--- config.mk ---
export PLATFORM = asap7
export DESIGN_NAME = digital_fd_lock_flat
export DESIGN_NICKNAME = d
export VERILOG_FILES = /design/src/rtl/digital_fd_lock_if.sv /design/src/rtl/digital_fd_lock.sv /design/src/flat_wrapper.sv
export SDC_FILE = /design/constraint.sdc
export NUM_CORES = 1
export LEC_CHECK = 0
export BUFFER_PORTS_ARGS = -buffer_cell BUFx2_ASAP7_75t_R
export CORE_UTILIZATION = 62
export CORNER = BC
export DETAILED_ROUTE_END_ITERATION = 10
export PLACE_DENSITY_LB_ADDON = 0.05
export SLEW_MARGIN = 20
export SYNTH_ARGS = -nofsm -noshare
export SYNTH_HDL_FRONTEND = slang
export SYNTH_SLANG_ARGS = --single-unit
--- constraint.sdc ---
# times in ps, capacitances in fF
create_clock -name clk -period 780 [get_ports clk]
set_input_delay 234 -clock clk [delete_from_list [all_inputs] [get_ports clk]]
set_output_delay 234 -clock clk [all_outputs]
set_load 2 [all_outputs]
--- src/rtl/digital_fd_lock_if.sv ---
// digital_fd_lock_if: enable/feedback-phase inputs and frequency-detector outputs
interface digital_fd_lock_if;
   logic               en;
   logic [7:0]         fb_phase;
   logic               fup;
   logic               fdn;
   logic signed [16:0] freq_err;
   logic               win_done;
   logic               locked;
   modport master (output en, fb_phase, input fup, fdn, freq_err, win_done, locked);
   modport slave  (input en, fb_phase, output fup, fdn, freq_err, win_done, locked);
endinterface

--- src/rtl/digital_fd_lock.sv ---
// digital_fd_lock: windowed feedback-edge counter with frequency-detector pulses and lock FSM
module digital_fd_lock #(
   parameter int N_DIV      = 32,
   parameter int WIN        = 16,
   parameter int TOL        = 2,
   parameter int UNLOCK_TOL = 8,
   parameter int LOCK_CNT   = 4
) (
   input logic              clk,
   input logic              reset,
   digital_fd_lock_if.slave bus
);
   localparam logic [1:0] IDLE   = 2'd0;
   localparam logic [1:0] PRIME  = 2'd1;
   localparam logic [1:0] ACQ    = 2'd2;
   localparam logic [1:0] LOCKED = 2'd3;
   localparam logic signed [16:0] TGT  = 17'(N_DIV * WIN);
   localparam logic signed [16:0] TOLS = 17'(TOL);
   localparam logic signed [16:0] UTOL = 17'(UNLOCK_TOL);
   logic [1:0]         state;
   logic [7:0]         prev;
   logic [7:0]         delta;
   logic [15:0]        sum;
   logic [15:0]        sum_nxt;
   logic [7:0]         wcnt;
   logic [7:0]         lock_cnt;
   logic [7:0]         lock_nxt;
   logic signed [16:0] err;
   logic               win_end;
   logic               in_tol;
   logic               out_ul;
   // per-cycle edge delta (8-bit modulo makes phase wrap transparent) and window-end decisions
   always_comb begin
      delta    = bus.fb_phase - prev;
      sum_nxt  = sum + 16'(delta);
      err      = TGT - $signed({1'b0, sum_nxt});
      win_end  = wcnt == 8'(WIN - 1);
      in_tol   = err <= TOLS && err >= -TOLS;
      out_ul   = err > UTOL || err < -UTOL;
      lock_nxt = lock_cnt + 8'd1;
   end
   // lock FSM, window accumulation and one-cycle FD pulses
   always_ff @(posedge clk or negedge reset) begin
      if (!reset) begin
         state        <= IDLE;
         prev         <= '0;
         sum          <= '0;
         wcnt         <= '0;
         lock_cnt     <= '0;
         bus.fup      <= 1'b0;
         bus.fdn      <= 1'b0;
         bus.win_done <= 1'b0;
         bus.locked   <= 1'b0;
         bus.freq_err <= '0;
      end else if (!bus.en) begin
         state        <= IDLE;
         sum          <= '0;
         wcnt         <= '0;
         lock_cnt     <= '0;
         bus.fup      <= 1'b0;
         bus.fdn      <= 1'b0;
         bus.win_done <= 1'b0;
         bus.locked   <= 1'b0;
      end else begin
         bus.fup      <= 1'b0;
         bus.fdn      <= 1'b0;
         bus.win_done <= 1'b0;
         case (state)
            IDLE: state <= PRIME;
            PRIME: begin
               prev  <= bus.fb_phase;
               sum   <= '0;
               wcnt  <= '0;
               state <= ACQ;
            end
            default: begin
               prev <= bus.fb_phase;
               sum  <= win_end ? '0 : sum_nxt;
               wcnt <= win_end ? '0 : wcnt + 8'd1;
               if (win_end) begin
                  bus.freq_err <= err;
                  bus.win_done <= 1'b1;
                  if (state == ACQ) begin
                     bus.fup  <= err > TOLS;
                     bus.fdn  <= err < -TOLS;
                     lock_cnt <= in_tol ? lock_nxt : '0;
                     if (in_tol && lock_nxt == 8'(LOCK_CNT)) begin
                        state      <= LOCKED;
                        bus.locked <= 1'b1;
                     end
                  end else if (out_ul) begin
                     bus.fup    <= err > 0;
                     bus.fdn    <= err < 0;
                     bus.locked <= 1'b0;
                     lock_cnt   <= '0;
                     state      <= ACQ;
                  end
               end
            end
         endcase
      end
   end
endmodule
--- src/flat_wrapper.sv ---
// flat-port wrapper written by rule: the top's interface ports become plain ports
module digital_fd_lock_flat 
#(
   parameter int N_DIV      = 32,
   parameter int WIN        = 16,
   parameter int TOL        = 2,
   parameter int UNLOCK_TOL = 8,
   parameter int LOCK_CNT   = 4
)
  (clk, reset, bus_en, bus_fb_phase, bus_fup, bus_fdn, bus_freq_err, bus_win_done, bus_locked);
  digital_fd_lock_if bus_i ();
  input logic clk;
  input logic reset;
  input wire logic [$bits(bus_i.en)-1:0] bus_en;
  input wire logic [$bits(bus_i.fb_phase)-1:0] bus_fb_phase;
  output wire logic [$bits(bus_i.fup)-1:0] bus_fup;
  output wire logic [$bits(bus_i.fdn)-1:0] bus_fdn;
  output wire logic [$bits(bus_i.freq_err)-1:0] bus_freq_err;
  output wire logic [$bits(bus_i.win_done)-1:0] bus_win_done;
  output wire logic [$bits(bus_i.locked)-1:0] bus_locked;
  assign bus_i.en = bus_en;
  assign bus_i.fb_phase = bus_fb_phase;
  assign bus_fup = bus_i.fup;
  assign bus_fdn = bus_i.fdn;
  assign bus_freq_err = bus_i.freq_err;
  assign bus_win_done = bus_i.win_done;
  assign bus_locked = bus_i.locked;
  digital_fd_lock #(.N_DIV(N_DIV), .WIN(WIN), .TOL(TOL), .UNLOCK_TOL(UNLOCK_TOL), .LOCK_CNT(LOCK_CNT)) u_core (.clk(clk), .reset(reset), .bus(bus_i));
endmodule
--- asap7_excerpts/config.mk ---
# Excerpt of asap7/config.mk
# A value set with ?= is a default, which the design's own settings replace.
export DONT_USE_CELLS          = *x1p*_ASAP7* *xp*_ASAP7*
export DONT_USE_CELLS          += SDF* ICG*
export PLACE_DENSITY ?= 0.60
export MIN_ROUTING_LAYER       ?= M2
export MIN_CLK_ROUTING_LAYER   ?= M4
export MAX_ROUTING_LAYER       ?= M7
--- asap7_excerpts/tech.lef ---
# Excerpt of asap7/lef/asap7_tech_1x_201209.lef
LAYER M2
  TYPE ROUTING ;
  DIRECTION HORIZONTAL ;
  WIDTH 0.018 ;
  PITCH 0.045 0.036 ;
END M2
LAYER M3
  TYPE ROUTING ;
  DIRECTION VERTICAL ;
  PITCH 0.036 ;
  WIDTH 0.018 ;
END M3
LAYER M4
  TYPE ROUTING ;
  DIRECTION HORIZONTAL ;
  PITCH 0.048 ;
  WIDTH 0.024 ;
END M4
LAYER M5
  TYPE ROUTING ;
  DIRECTION VERTICAL ;
  PITCH 0.048 ;
  WIDTH 0.024 ;
END M5
LAYER M6
  TYPE ROUTING ;
  DIRECTION HORIZONTAL ;
  PITCH 0.064 ;
  WIDTH 0.032 ;
END M6
LAYER M7
  TYPE ROUTING ;
  DIRECTION VERTICAL ;
  PITCH 0.064 ;
  WIDTH 0.032 ;
  TYPE ROUTING ;
  DIRECTION VERTICAL ;
END M7
# Excerpt of asap7/lef/asap7sc7p5t_28_R_1x_220121a.lef
SITE asap7sc7p5t
  CLASS CORE ;
  SIZE 0.054 BY 0.270 ;
END asap7sc7p5t
--- asap7_excerpts/setRC.tcl ---
# Excerpt of asap7/setRC.tcl
# Resistance in kohm and capacitance in fF, per um of wire. Final timing uses extracted values instead.
set_layer_rc -layer M2 -resistance 4.62311E-02 -capacitance 1.84542E-01
set_layer_rc -layer M3 -resistance 3.63251E-02 -capacitance 1.53955E-01
set_layer_rc -layer M4 -resistance 2.03083E-02 -capacitance 1.89434E-01
set_layer_rc -layer M5 -resistance 1.93005E-02 -capacitance 1.71593E-01
set_layer_rc -layer M6 -resistance 1.18619E-02 -capacitance 1.76146E-01
set_layer_rc -layer M7 -resistance 1.25311E-02 -capacitance 1.47030E-01
set_wire_rc -signal -resistance 3.23151E-02 -capacitance 1.73323E-01
set_wire_rc -clock -resistance 5.13971E-02 -capacitance 1.44549E-01
--- asap7_excerpts/cells.lib ---
/* Parts of the Liberty data used for synthesis and timing (excerpt, values as in the source). It
   holds, for a selection of cell families, the type with the most instances after synthesis of run
   1. It also covers part of the worst setup path after layout of run 1. Delay tables are given for
   some arcs of that path. Of an arc's conditions, only those that set its delay on the path are
   kept. All files have the units and conditions of the first. Everything else is left out. */
/* asap7/lib/NLDM/asap7sc7p5t_AO_RVT_FF_nldm_211120.lib.gz */
library (asap7sc7p5t_AO_RVT_FF_nldm_211120) {
  delay_model : table_lookup;
  capacitive_load_unit (1,ff);
  leakage_power_unit : "1pW";
  time_unit : "1ps";
  voltage_unit : "1V";
  nom_temperature : 0;
  nom_voltage : 0.77;
  operating_conditions (PVT_0P77V_0C) {
    process : 1;
    temperature : 0;
    voltage : 0.77;
  }
  cell (AO21x1_ASAP7_75t_R) {
    area : 0.08748;
    leakage_power () {
      value : 82.0151;
    }
    pin (Y) {
      direction : output;
      function : "(A1 * A2) + (B)";
      max_capacitance : 46.08;
    }
    pin (A1) {
      direction : input;
      capacitance : 0.620008;
    }
    pin (A2) {
      direction : input;
      capacitance : 0.634173;
    }
    pin (B) {
      direction : input;
      capacitance : 0.634463;
    }
  }
}
/* asap7/lib/NLDM/asap7sc7p5t_INVBUF_RVT_FF_nldm_220122.lib.gz */
library (asap7sc7p5t_INVBUF_RVT_FF_nldm_211120) {
  lu_table_template (delay_template_7x7_x1) {
    variable_1 : input_net_transition;
    variable_2 : total_output_net_capacitance;
  }
  cell (BUFx2_ASAP7_75t_R) {
    area : 0.0729;
    pin (Y) {
      direction : output;
      function : "A";
      max_capacitance : 92.16;
      timing () {
        related_pin : "A";
        timing_sense : positive_unate;
        timing_type : combinational;
        cell_rise (delay_template_7x7_x1) {
          index_1 ("5, 10, 20, 40, 80, 160, 320");
          index_2 ("1.44, 2.88, 5.76, 11.52, 23.04, 46.08, 92.16");
          values ( \
            "12.833, 15.1458, 19.2469, 27.0069, 42.2618, 72.6543, 133.354", \
            "14.375, 16.6819, 20.7855, 28.5441, 43.7948, 74.1835, 134.892", \
            "17.1077, 19.4002, 23.4934, 31.2509, 46.5124, 76.8973, 137.61", \
            "20.8177, 23.184, 27.2907, 35.1222, 50.3904, 80.7705, 141.482", \
            "25.6039, 28.1015, 32.3042, 40.0777, 55.4388, 85.8452, 146.558", \
            "31.6728, 34.398, 38.8072, 46.5747, 61.8341, 92.0182, 152.527", \
            "38.4882, 41.6179, 46.4592, 54.3858, 69.8277, 100.137, 160.306" \
          );
        }
      }
    }
    pin (A) {
      direction : input;
      capacitance : 0.577042;
    }
  }
  cell (INVx1_ASAP7_75t_R) {
    area : 0.04374;
    leakage_power () {
      value : 32.6162;
    }
    pin (Y) {
      direction : output;
      function : "!A";
      max_capacitance : 46.08;
    }
    pin (A) {
      direction : input;
      capacitance : 0.683716;
    }
  }
}
/* asap7/lib/NLDM/asap7sc7p5t_OA_RVT_FF_nldm_211120.lib.gz */
library (asap7sc7p5t_OA_RVT_FF_nldm_211120) {
  lu_table_template (delay_template_7x7_x1) {
    variable_1 : input_net_transition;
    variable_2 : total_output_net_capacitance;
  }
  cell (OAI21x1_ASAP7_75t_R) {
    area : 0.11664;
    pin (Y) {
      direction : output;
      function : "(!A1 * !A2) + (!B)";
      max_capacitance : 46.08;
      timing () {
        related_pin : "B";
        timing_sense : negative_unate;
        timing_type : combinational;
        when : "(!A1 * A2)";
        cell_rise (delay_template_7x7_x1) {
          index_1 ("5, 10, 20, 40, 80, 160, 320");
          index_2 ("0.72, 1.44, 2.88, 5.76, 11.52, 23.04, 46.08");
          values ( \
            "4.5153, 5.54415, 7.57303, 11.4357, 19.1459, 34.3898, 64.7947", \
            "5.77036, 7.0775, 9.24196, 13.1404, 20.8487, 36.113, 66.6582", \
            "7.50921, 9.28714, 12.1151, 16.6274, 24.3531, 39.5391, 69.91", \
            "9.86958, 12.2873, 16.1448, 22.1334, 31.2917, 46.626, 77.0045", \
            "13.2078, 16.3835, 21.5228, 29.6533, 41.9807, 60.5372, 91.1939", \
            "17.9193, 22.0923, 29.0096, 39.9201, 56.6237, 81.5074, 118.539", \
            "24.5461, 30.0234, 39.1347, 53.7712, 76.0547, 110.118, 159.793" \
          );
        }
      }
    }
    pin (A1) {
      direction : input;
      capacitance : 1.23921;
    }
    pin (A2) {
      direction : input;
      capacitance : 1.07892;
    }
    pin (B) {
      direction : input;
      capacitance : 1.37889;
    }
  }
}
/* asap7/lib/NLDM/asap7sc7p5t_SIMPLE_RVT_FF_nldm_211120.lib.gz */
library (asap7sc7p5t_SIMPLE_RVT_FF_nldm_250407) {
  lu_table_template (delay_template_7x7) {
    variable_1 : input_net_transition;
    variable_2 : total_output_net_capacitance;
  }
  cell (OR5x1_ASAP7_75t_R) {
    area : 0.11664;
    pin (Y) {
      direction : output;
      function : "(A) + (B) + (C) + (D) + (E)";
      max_capacitance : 46.08;
      timing () {
        related_pin : "B";
        timing_sense : positive_unate;
        timing_type : combinational;
        cell_fall (delay_template_7x7) {
          index_1 ("5, 10, 20, 40, 80, 160, 320");
          index_2 ("0.72, 1.44, 2.88, 5.76, 11.52, 23.04, 46.08");
          values ( \
            "27.619, 30.7983, 35.9428, 44.4365, 59.1657, 86.4458, 139.865", \
            "28.5754, 31.7457, 36.8997, 45.3924, 60.125, 87.4072, 140.828", \
            "30.6456, 33.8186, 38.9584, 47.469, 62.2066, 89.4968, 142.914", \
            "34.6986, 37.9151, 43.0967, 51.6327, 66.4131, 93.7311, 147.138", \
            "40.9411, 44.2135, 49.5397, 58.2588, 73.3213, 100.796, 154.209", \
            "51.028, 54.4637, 59.9284, 68.7626, 83.8118, 111.597, 165.28", \
            "67.393, 71.1619, 77.0051, 86.16, 101.471, 129.184, 182.915" \
          );
        }
      }
    }
    pin (A) {
      direction : input;
      capacitance : 0.56734;
    }
    pin (B) {
      direction : input;
      capacitance : 0.522478;
    }
    pin (C) {
      direction : input;
      capacitance : 0.520474;
    }
    pin (D) {
      direction : input;
      capacitance : 0.52088;
    }
    pin (E) {
      direction : input;
      capacitance : 0.561649;
    }
  }
}
/* asap7/lib/NLDM/asap7sc7p5t_SEQ_RVT_FF_nldm_220123.lib */
library (asap7sc7p5t_SEQ_RVT_FF_nldm_220123) {
  cell (DFFASRHQNx1_ASAP7_75t_R) {
    area : 0.37908;
    leakage_power () {
      value : 190.671;
    }
    pin (QN) {
      direction : output;
      function : "IQN";
      max_capacitance : 46.08;
    }
    pin (CLK) {
      direction : input;
      capacitance : 0.503152;
    }
    pin (D) {
      direction : input;
      capacitance : 0.623429;
    }
    pin (RESETN) {
      direction : input;
      capacitance : 0.802909;
    }
    pin (SETN) {
      direction : input;
      capacitance : 1.16446;
    }
    ff (IQN,IQNN) {
      clear : "!SETN";
      clocked_on : "CLK";
      next_state : "!D";
      preset : "!RESETN";
    }
  }
}
* Use of the excerpt's cells after synthesis of run 1
** Instances and area
- DFFASRHQNx1 :: number 63, area of all instances 23.882 um^2
- INVx1 :: number 57, area of all instances 2.493 um^2
- AO21x1 :: number 38, area of all instances 3.324 um^2
- BUFx2 :: number 21, area of all instances 1.531 um^2
- OAI21x1 :: number 20, area of all instances 2.333 um^2
- OR5x1 :: number 6, area of all instances 0.700 um^2
- other types (38) :: number 330, area of all instances 38.579 um^2
- total :: number 535, area of all instances 72.842 um^2

* Slew, load and delay along the final worst setup path of run 1
With extracted wires. A load is pins plus wire; the timer also models wire resistance, so a delay can differ from the table's value at that load.
** Launch
- Path type :: input to register
- Arrival at the input port :: 234.0 ps
** Arc by arc
- BUFx2 :: pins A to Y, edge in and out rise to rise, input wire delay 0.0 ps, input transition 0.1 ps, fanout 4, output load 3.59 fF, cell delay 14.6 ps
- NOR2x1 :: pins B to Y, edge in and out rise to fall, input wire delay 0.2 ps, input transition 14.0 ps, fanout 1, output load 1.76 fF, cell delay 10.8 ps
- FAx1 :: pins CI to CON, edge in and out fall to rise, input wire delay 0.1 ps, input transition 18.9 ps, fanout 2, output load 2.21 fF, cell delay 25.6 ps
- XNOR2x2 :: pins B to Y, edge in and out rise to fall, input wire delay 0.1 ps, input transition 40.5 ps, fanout 1, output load 1.11 fF, cell delay 29.7 ps
- XOR2x2 :: pins B to Y, edge in and out fall to rise, input wire delay 0.1 ps, input transition 8.1 ps, fanout 2, output load 1.90 fF, cell delay 25.5 ps
- INVx1 :: pins A to Y, edge in and out rise to fall, input wire delay 0.2 ps, input transition 10.9 ps, fanout 1, output load 1.69 fF, cell delay 8.7 ps
- FAx1 :: pins CI to SN, edge in and out fall to fall, input wire delay 0.1 ps, input transition 11.2 ps, fanout 2, output load 2.10 fF, cell delay 45.0 ps
- INVx1 :: pins A to Y, edge in and out fall to rise, input wire delay 0.2 ps, input transition 46.0 ps, fanout 4, output load 4.15 fF, cell delay 26.7 ps
- OR3x1 :: pins A to Y, edge in and out rise to rise, input wire delay 0.2 ps, input transition 35.7 ps, fanout 4, output load 3.66 fF, cell delay 23.2 ps
- INVx1 :: pins A to Y, edge in and out rise to fall, input wire delay 0.2 ps, input transition 25.4 ps, fanout 2, output load 1.69 fF, cell delay 11.7 ps
- NAND2x1 :: pins A to Y, edge in and out fall to rise, input wire delay 0.1 ps, input transition 14.5 ps, fanout 4, output load 3.43 fF, cell delay 18.2 ps
- AO211x2 :: pins C to Y, edge in and out rise to rise, input wire delay 0.5 ps, input transition 26.7 ps, fanout 3, output load 3.19 fF, cell delay 24.7 ps
- AO21x1 :: pins B to Y, edge in and out rise to rise, input wire delay 0.3 ps, input transition 14.9 ps, fanout 3, output load 2.78 fF, cell delay 18.6 ps
- AOI211x1 :: pins C to Y, edge in and out rise to fall, input wire delay 0.2 ps, input transition 20.2 ps, fanout 6, output load 5.52 fF, cell delay 21.9 ps
- OA221x2 :: pins B2 to Y, edge in and out fall to fall, input wire delay 0.6 ps, input transition 61.7 ps, fanout 2, output load 2.20 fF, cell delay 39.4 ps
- OR5x1 :: pins B to Y, edge in and out fall to fall, input wire delay 0.1 ps, input transition 12.6 ps, fanout 1, output load 1.07 fF, cell delay 30.6 ps
- OA21x2 :: pins A2 to Y, edge in and out fall to fall, input wire delay 0.1 ps, input transition 13.2 ps, fanout 5, output load 5.24 fF, cell delay 24.8 ps
- OR4x1 :: pins B to Y, edge in and out fall to fall, input wire delay 0.4 ps, input transition 18.2 ps, fanout 8, output load 7.02 fF, cell delay 44.5 ps
- AO21x1 :: pins B to Y, edge in and out fall to fall, input wire delay 0.6 ps, input transition 43.3 ps, fanout 1, output load 1.60 fF, cell delay 24.5 ps
- OAI21x1 :: pins B to Y, edge in and out fall to rise, input wire delay 0.2 ps, input transition 12.2 ps, fanout 1, output load 0.79 fF, cell delay 6.3 ps
** End of the path
- Arrival time :: 713.7 ps
- Data required time :: 811.0 ps
- Setup slack :: 97.3 ps

==> results.yml, run 1 <==
status:
  outcome: "finished clean"
sta:
  setup_viol: 0
  max_freq_mhz: 1460
  hold_violations: 0
  timing.slew.headroom_pct: 29.8
  setup_ws_ps: 97.3
  finalCritPeriodShare_pct: 87.5
  period_minus_slack_ps: 683
  whs_ps: 39.7
  rsz0062_at_grt: "no"
  skew_ps: 3.17
  fin_setup_tns_ps: 0
  tightestPinTransition_ps: 225
  drv_slew: 0
critical_path:
  end_kind: "flip-flop"
  setup.worst_path.class: "in -> reg"
  cp.arrival_ps: 714
  startpoint_type: "input pin"
  cp.required_ps: 811
  critPathMaxFanout: 8
clock_network:
  cts_tree: "built"
  cts_resized: 0
  clock-root-buffer: "BUFx4"
  cts.sinks: 63
  htree_levels: 3
  cts_setup_buffers: 0
  clk_pin_slew_ps: 16
  clk_latency_ps: 47
  cts-buffers-inserted: 9
  hold_buffers: 0
  clock_path_buffers: 2
route:
  ant_nets: 0
  wl_m2_um: 489
  routedWlPerCell_um: 1.83
  m4RoutedLength_um: 112
  wl_mm: 1.27
  drtIter0Drc: 125
  num_vias: 5004
  post_drt_via_cell_ratio: 7.21
  drtPass1Iterations: 4
  dr_wl_m3_um: 647
  drc: 0
pwr:
  leakagePower_uw: 0.0447
  pwr_density_cell_nw_per_um2: 7170
  ir_drop_v: 0.00305
floorplanning:
  io_pins: 32
  die_w_um: 12.8
  num_rows: 39
  initial_core_util_pct: 64.1
  core-area_um2: 114
  dieHeight_um: 12.8
  die-area_um2: 165
logic_synthesis:
  ys_types: 44
  yosysMostFrequentCell: "DFFASRHQNx1"
  ys_async_sr_fraction_pct: 100
  synth_area_um2: 72.8
  synth_seq_cells: 63
  avgSynthCellArea_um2: 0.136
  synthTopCellsByCount: "DFFASRHQNx1, INVx1, AO21x1"
  synth_top_area_cell: "DFFASRHQNx1"
  ys_top_cells_by_area: "DFFASRHQNx1, XNOR2x2, AO21x1, AND2x2, OA21x2"
  synth-main-ff-cell: "DFFASRHQNx1"
  yosysWarnings: 1
  syn_inst: 535
  synth_top_area_share_pct: 32.8
  synth-seq-area-share_pct: 32.8
place:
  dp_cells: 678
  gp_congestion: 0.571
  place_hpwl_um: 983
  place_ws_ps: 54.0
  io_buffers: 31
finish:
  multiInputGateArea_um2: 44.0
  syn_to_final_growth_pct: 9.07
  diodes: 0
  seq_area_um2: 23.9
  fin_cells: 694
  drive_gt1_share_pct: 31.8
  nets: 625
  nFillCells: 639
  final_core_utilization_pct: 69.9
min_path:
  hold_path_class: "reg -> reg"
global_route:
  grt_pass1_wl_mm: 2.10
  grt-ovfl-total: 0
  grt_max_degree: 64
  grt_pass1_vias: 4521
  track_usage_pct: 9.68
flow_run:
  cap_violations: 0
==> cells in the final DEF (no fill, tap or decap), types with 2 or more instances in the layout <==
cell / instances
AOI211x1: 5
AND3x1: 23
DFFASRHQNx1: 63
MAJx2: 5
BUFx2: 32
OR4x1: 7
NOR2x1: 30
OAI22x1: 6
OA221x2: 3
FAx1: 3
OAI21x1: 20
OA21x2: 27
AND4x1: 6
AO211x2: 7
AND5x1: 3
AND2x2: 32
INVx1: 57
BUFx4: 9
AO21x1: 38
AOI21x1: 7
OR2x2: 19
AO221x1: 4
OR3x1: 20
XNOR2x2: 27
OR5x1: 6
OA31x2: 3
AO32x1: 12
XOR2x2: 11
TIEHIx1: 63
NOR3x1: 4
AOI22x1: 5
AO22x1: 4
AOI221x1: 4
OA211x2: 9
INVx3: 2
NAND2x1: 27
XNOR2x1: 3
==> layer usage <==
metal | GRT usage (%) | up-vias
M2 | 22.6 | 2790
M3 | 20.1 | 230
M5 | 2.13 | 2
M7 | 0 | -
M4 | 2.33 | 26
M6 | 0 | 0
M1 | - | 1956
==> per-stage QoR <==
stage / area [um^2] / power [uW]
6_report: 79.4 / 570
3_3_place_gp: 77.7 / 473
5_1_grt: 79.4 / 591
4_1_cts: 79.4 / 570
3_5_place_dp: 77.7 / 476
2_1_floorplan: 75.6 / 449
==> report_power, final <==
part | internal, uW | switching [uW] | total, uW
Clock | 46.5 | 47.9 | 94.4
Sequential | 94.4 | 19.9 | 114
Combinational | 173 | 188 | 361
==> final timing paths <==
kind                       cells after the start                          startpoint                            endpoint  slack [ps]
min reg2reg                                    1  u_core.bus.freq_err[7]$_DFFE_PN0P_  u_core.bus.freq_err[7]$_DFFE_PN0P_          40
min in group asynchronous                      1                               reset          u_core.wcnt[7]$_DFFE_PN0P_         224
max reg2reg                                   19          u_core.prev[0]$_DFFE_PN0P_      u_core.lock_cnt[4]$_DFFE_PN0P_         241
max in group asynchronous                      1                               reset           u_core.sum[8]$_DFFE_PN0P_         503
max                                           20                     bus_fb_phase[0]      u_core.lock_cnt[4]$_DFFE_PN0P_          97
min                                            1  u_core.bus.freq_err[7]$_DFFE_PN0P_  u_core.bus.freq_err[7]$_DFFE_PN0P_          40
==> logic make-up (layout without fill, tap and decap cells) <==
family,after synthesis,after routing,share of synthesized area (%)
other,1,63,0.0600
AOI/OAI and AO/OA,158,158,27.1
DFF,63,63,32.8
adders and majority gates,8,8,1.74
buffers and inverters,85,104,6.69
xor gates and xnor gates,41,41,9.09
and+or+nand+nor,179,179,22.6
==> registers in the layout, summed over array words and instances (netlist names) <==
name,cells
u_core.bus.freq_err,17
u_core.sum,16
u_core.lock_cnt,8
u_core.prev,8
u_core.wcnt,8
u_core.state,2
u_core.bus.fdn,1
u_core.bus.fup,1
u_core.bus.locked,1
u_core.bus.win_done,1
==> worst max-delay path, cell delays in order <==
cell,delay [ps]
BUFx2,15
NOR2x1,11
FAx1,26
XNOR2x2,30
XOR2x2,26
INVx1,9
FAx1,45
INVx1,27
OR3x1,23
INVx1,12
NAND2x1,18
AO211x2,25
AO21x1,19
AOI211x1,22
OA221x2,39
OR5x1,31
OA21x2,25
OR4x1,45
AO21x1,24
OAI21x1,6
==> final cells by class <==
cell class | count | area share [%]
Clock buffer | 12 | 1.76
Clock inverter | 4 | 0.422
Inverter | 57 | 3.14
Multi-Input combinational cell | 386 | 55.4
Sequential cell | 63 | 30.1
Tap cell | 78 | 2.86
Tie cell | 63 | 3.47
Timing Repair Buffer | 31 | 2.84
Power figures use the tool's default switching activity.
==> inputs of run 2 (changes only) <==
Settings changed: ABC_AREA set to 1, REMOVE_ABC_BUFFERS set to 1.
==> run 2 against run 1 <==
Against the previous run:
- clock-buffer cell count is the same
- routed wire length is 0.63% lower
- critical path type unchanged
- global-route usage up 0.17 points
- final cell count up 10%
- via count barely moved
- largest cell class unchanged
- synthesized cell count rose by 10%
- die area rose by 2.4%
- sequential share of layout area is 1.2 points lower
- non-clock buffer count stayed put
- setup slack lost 12 ps
==> results.yml, run 2 <==
logic_synthesis:
  synth_area_um2: 74.9
  synth_top_area_share_pct: 31.9
  synth-main-ff-cell: "DFFASRHQNx1"
  avgSynthCellArea_um2: 0.127
  synth_top_area_cell: "DFFASRHQNx1"
  ys_types: 37
  syn_inst: 590
  synth_seq_cells: 63
  ys_async_sr_fraction_pct: 100
  synthTopCellsByCount: "INVx1, NOR2x1, NAND2x1"
  yosysMostFrequentCell: "INVx1"
  ys_top_cells_by_area: "DFFASRHQNx1, NOR2x1, OAI21x1, NAND2x1, XOR2x2"
  synth-seq-area-share_pct: 31.9
  yosysWarnings: 1
sta:
  whs_ps: 39.5
  drv_slew: 0
  timing.slew.headroom_pct: 27.8
  rsz0062_at_grt: "no"
  tightestPinTransition_ps: 231
  max_freq_mhz: 1440
  skew_ps: 2.90
  period_minus_slack_ps: 695
  hold_violations: 0
  setup_viol: 0
  finalCritPeriodShare_pct: 89.0
  fin_setup_tns_ps: 0
min_path:
  hold_start: "u_core.bus.freq_err[9]$_DFFE_PN0P_"
  hold_path_class: "reg -> reg"
  whs_path_depth: 1
  hold_end: "u_core.bus.freq_err[9]$_DFFE_PN0P_"
route:
  drtIter0Drc: 97
  ant_nets: 0
  num_vias: 5000
  post_drt_via_cell_ratio: 6.53
  wl_mm: 1.26
  drtPass1Iterations: 2
  routedWlPerCell_um: 1.65
  drc: 0
floorplanning:
  initial_core_util_pct: 63.3
  num_rows: 40
  dieHeight_um: 13.0
  die_w_um: 13.0
  die-area_um2: 169
  io_pins: 32
  core-area_um2: 118
global_route:
  grt_pass1_vias: 4809
  track_usage_pct: 9.86
  grt_max_degree: 64
  grt-ovfl-total: 0
  grt_pass1_wl_mm: 2.17
critical_path:
  cp_slowest_cell: "FAx1"
  r2r-end: "u_core.bus.locked$_DFFE_PN0P_"
  startpoint_type: "input pin"
  worstRegToRegCells: 20
  setup.worst_path.class: "in -> reg"
  cpPeakStageDelay_ps: 83
  critPathMaxFanout: 9
  crit_top_cell: "OAI21x1"
  cp_cell_sequence: "BUFx2, NOR2x2, FAx1, INVx1, FAx1, FAx1, AND3x1, OAI21x1, NOR2x1, OAI21x1, NOR2x2, NAND2x2, OAI21x1, XOR2x2, NOR2x1, NAND2x1, OAI21x1, NAND2x1, OAI21x1, AOI21x1, AOI21x1"
  cp.arrival_ps: 726
  rrSetupSlack_ps: 222
  end_kind: "flip-flop"
  cp.required_ps: 812
  r2r_start: "u_core.prev[1]$_DFFE_PN0P_"
clock_network:
  hold_buffers: 0
  clk_pin_slew_ps: 17
  cts_resized: 0
  cts-buffers-inserted: 9
  clk_latency_ps: 47
  cts_setup_buffers: 0
  cts_tree: "built"
  clock_path_buffers: 2
  cts.sinks: 63
  htree_levels: 3
  clock-root-buffer: "BUFx4"
finish:
  largest_reg_flops: 17
  drive_gt1_share_pct: 18.2
  top_regs: "u_core.bus.freq_err (17), u_core.sum (16)"
  diodes: 0
  final_core_utilization_pct: 70.0
  final_cell_mix: "INVx1, NOR2x1, NAND2x1"
  final_common_cell: "INVx1"
  nets: 695
  largest_register: "u_core.bus.freq_err"
  stdcell_area_um2: 82.8
  syn_to_final_growth_pct: 10.5
place:
  gp_congestion: 0.548
  place_hpwl_um: 995
  post_dp_cell_area_um2: 81.0
  io_buffers: 31
pwr:
  pwr_density_cell_nw_per_um2: 9510
  ir_drop_v: 0.00366
  power_uw: 788
  leakagePower_uw: 0.0448
status:
  outcome: "finished clean"
flow_run:
  cap_violations: 0
==> run 2: cell count changes after synthesis, sizes merged, moves of 26 or more <==
cell / before / now
NOR2: 30 / 86
NAND2: 27 / 72
OAI21: 20 / 51
AOI21: 7 / 33
INV: 57 / 109
==> run 2: how the worst max path moves through the flow <==
stage	start	endpoint	slack (ps)
global route	bus_fb_phase[1]	u_core.bus.locked$_DFFE_PN0P_	62
CTS	bus_fb_phase[0]	u_core.bus.locked$_DFFE_PN0P_	87
detailed placement	bus_fb_phase[0]	u_core.bus.locked$_DFFE_PN0P_	39
finish	bus_fb_phase[0]	u_core.bus.locked$_DFFE_PN0P_	85
floorplan	bus_fb_phase[0]	u_core.bus.locked$_DFFE_PN0P_	94
global placement	bus_fb_phase[0]	u_core.bus.locked$_DFFE_PN0P_	49
==> run 2: per-layer routing <==
metal	up-vias	global-route usage, %	wire (um)
M1	1998	-	-
M3	198	22.0	692
M7	-	0	0
M4	32	2.11	100
M5	0	2.69	27
M2	2772	21.0	442
M6	0	0	0
==> run 2: logic make-up (layout without fill, tap and decap cells) <==
logic type               after synthesis  in the layout  synth area share (%)
other                                  1             63                0.0584
buffers and inverters                122            156                  8.13
flip-flops                            63             63                  31.9
XOR/XNOR                              39             39                  8.35
AND/OR/NAND/NOR                      212            212                  28.6
AO/OA/AOI/OAI                        149            149                  21.9
adder cells (fa/ha/maj)                4              4                 0.992
==> run 2: area by class of cell <==
cell class | count | area, um^2
Inverter | 109 | 4.87
Timing Repair Buffer | 31 | 2.26
Clock inverter | 4 | 0.321
Sequential cell | 63 | 23.9
Tie cell | 63 | 2.76
Clock buffer | 12 | 1.50
Tap cell | 80 | 2.33
Fill cell | 674 | 35.6
Multi-Input combinational cell | 404 | 44.9
==> run 2: critical path, delay by kind of cell <==
family | cells | cell delay [ps]
adder cells (fa/ha/maj) | 3 | 164
AO/OA/AOI/OAI | 7 | 148
buffers and inverters | 2 | 30
XOR/XNOR | 1 | 31
AND/OR/NAND/NOR | 8 | 113
==> run 2: metrics by stage <==
step / instances / setup slack, ps
2_1_floorplan: 639 / 93.5
3_3_place_gp: 750 / 48.7
3_5_place_dp: 750 / 39.0
4_1_cts: 766 / 86.7
5_1_grt: 766 / 62.3
6_report: 766 / 85.5
==> run 2: power by group <==
part | switching (uW) | internal (uW) | total, uW
clock | 48.4 | 50.4 | 98.8
sequential | 26.8 | 112 | 139
combinational | 338 | 212 | 550
total | 413 | 375 | 788
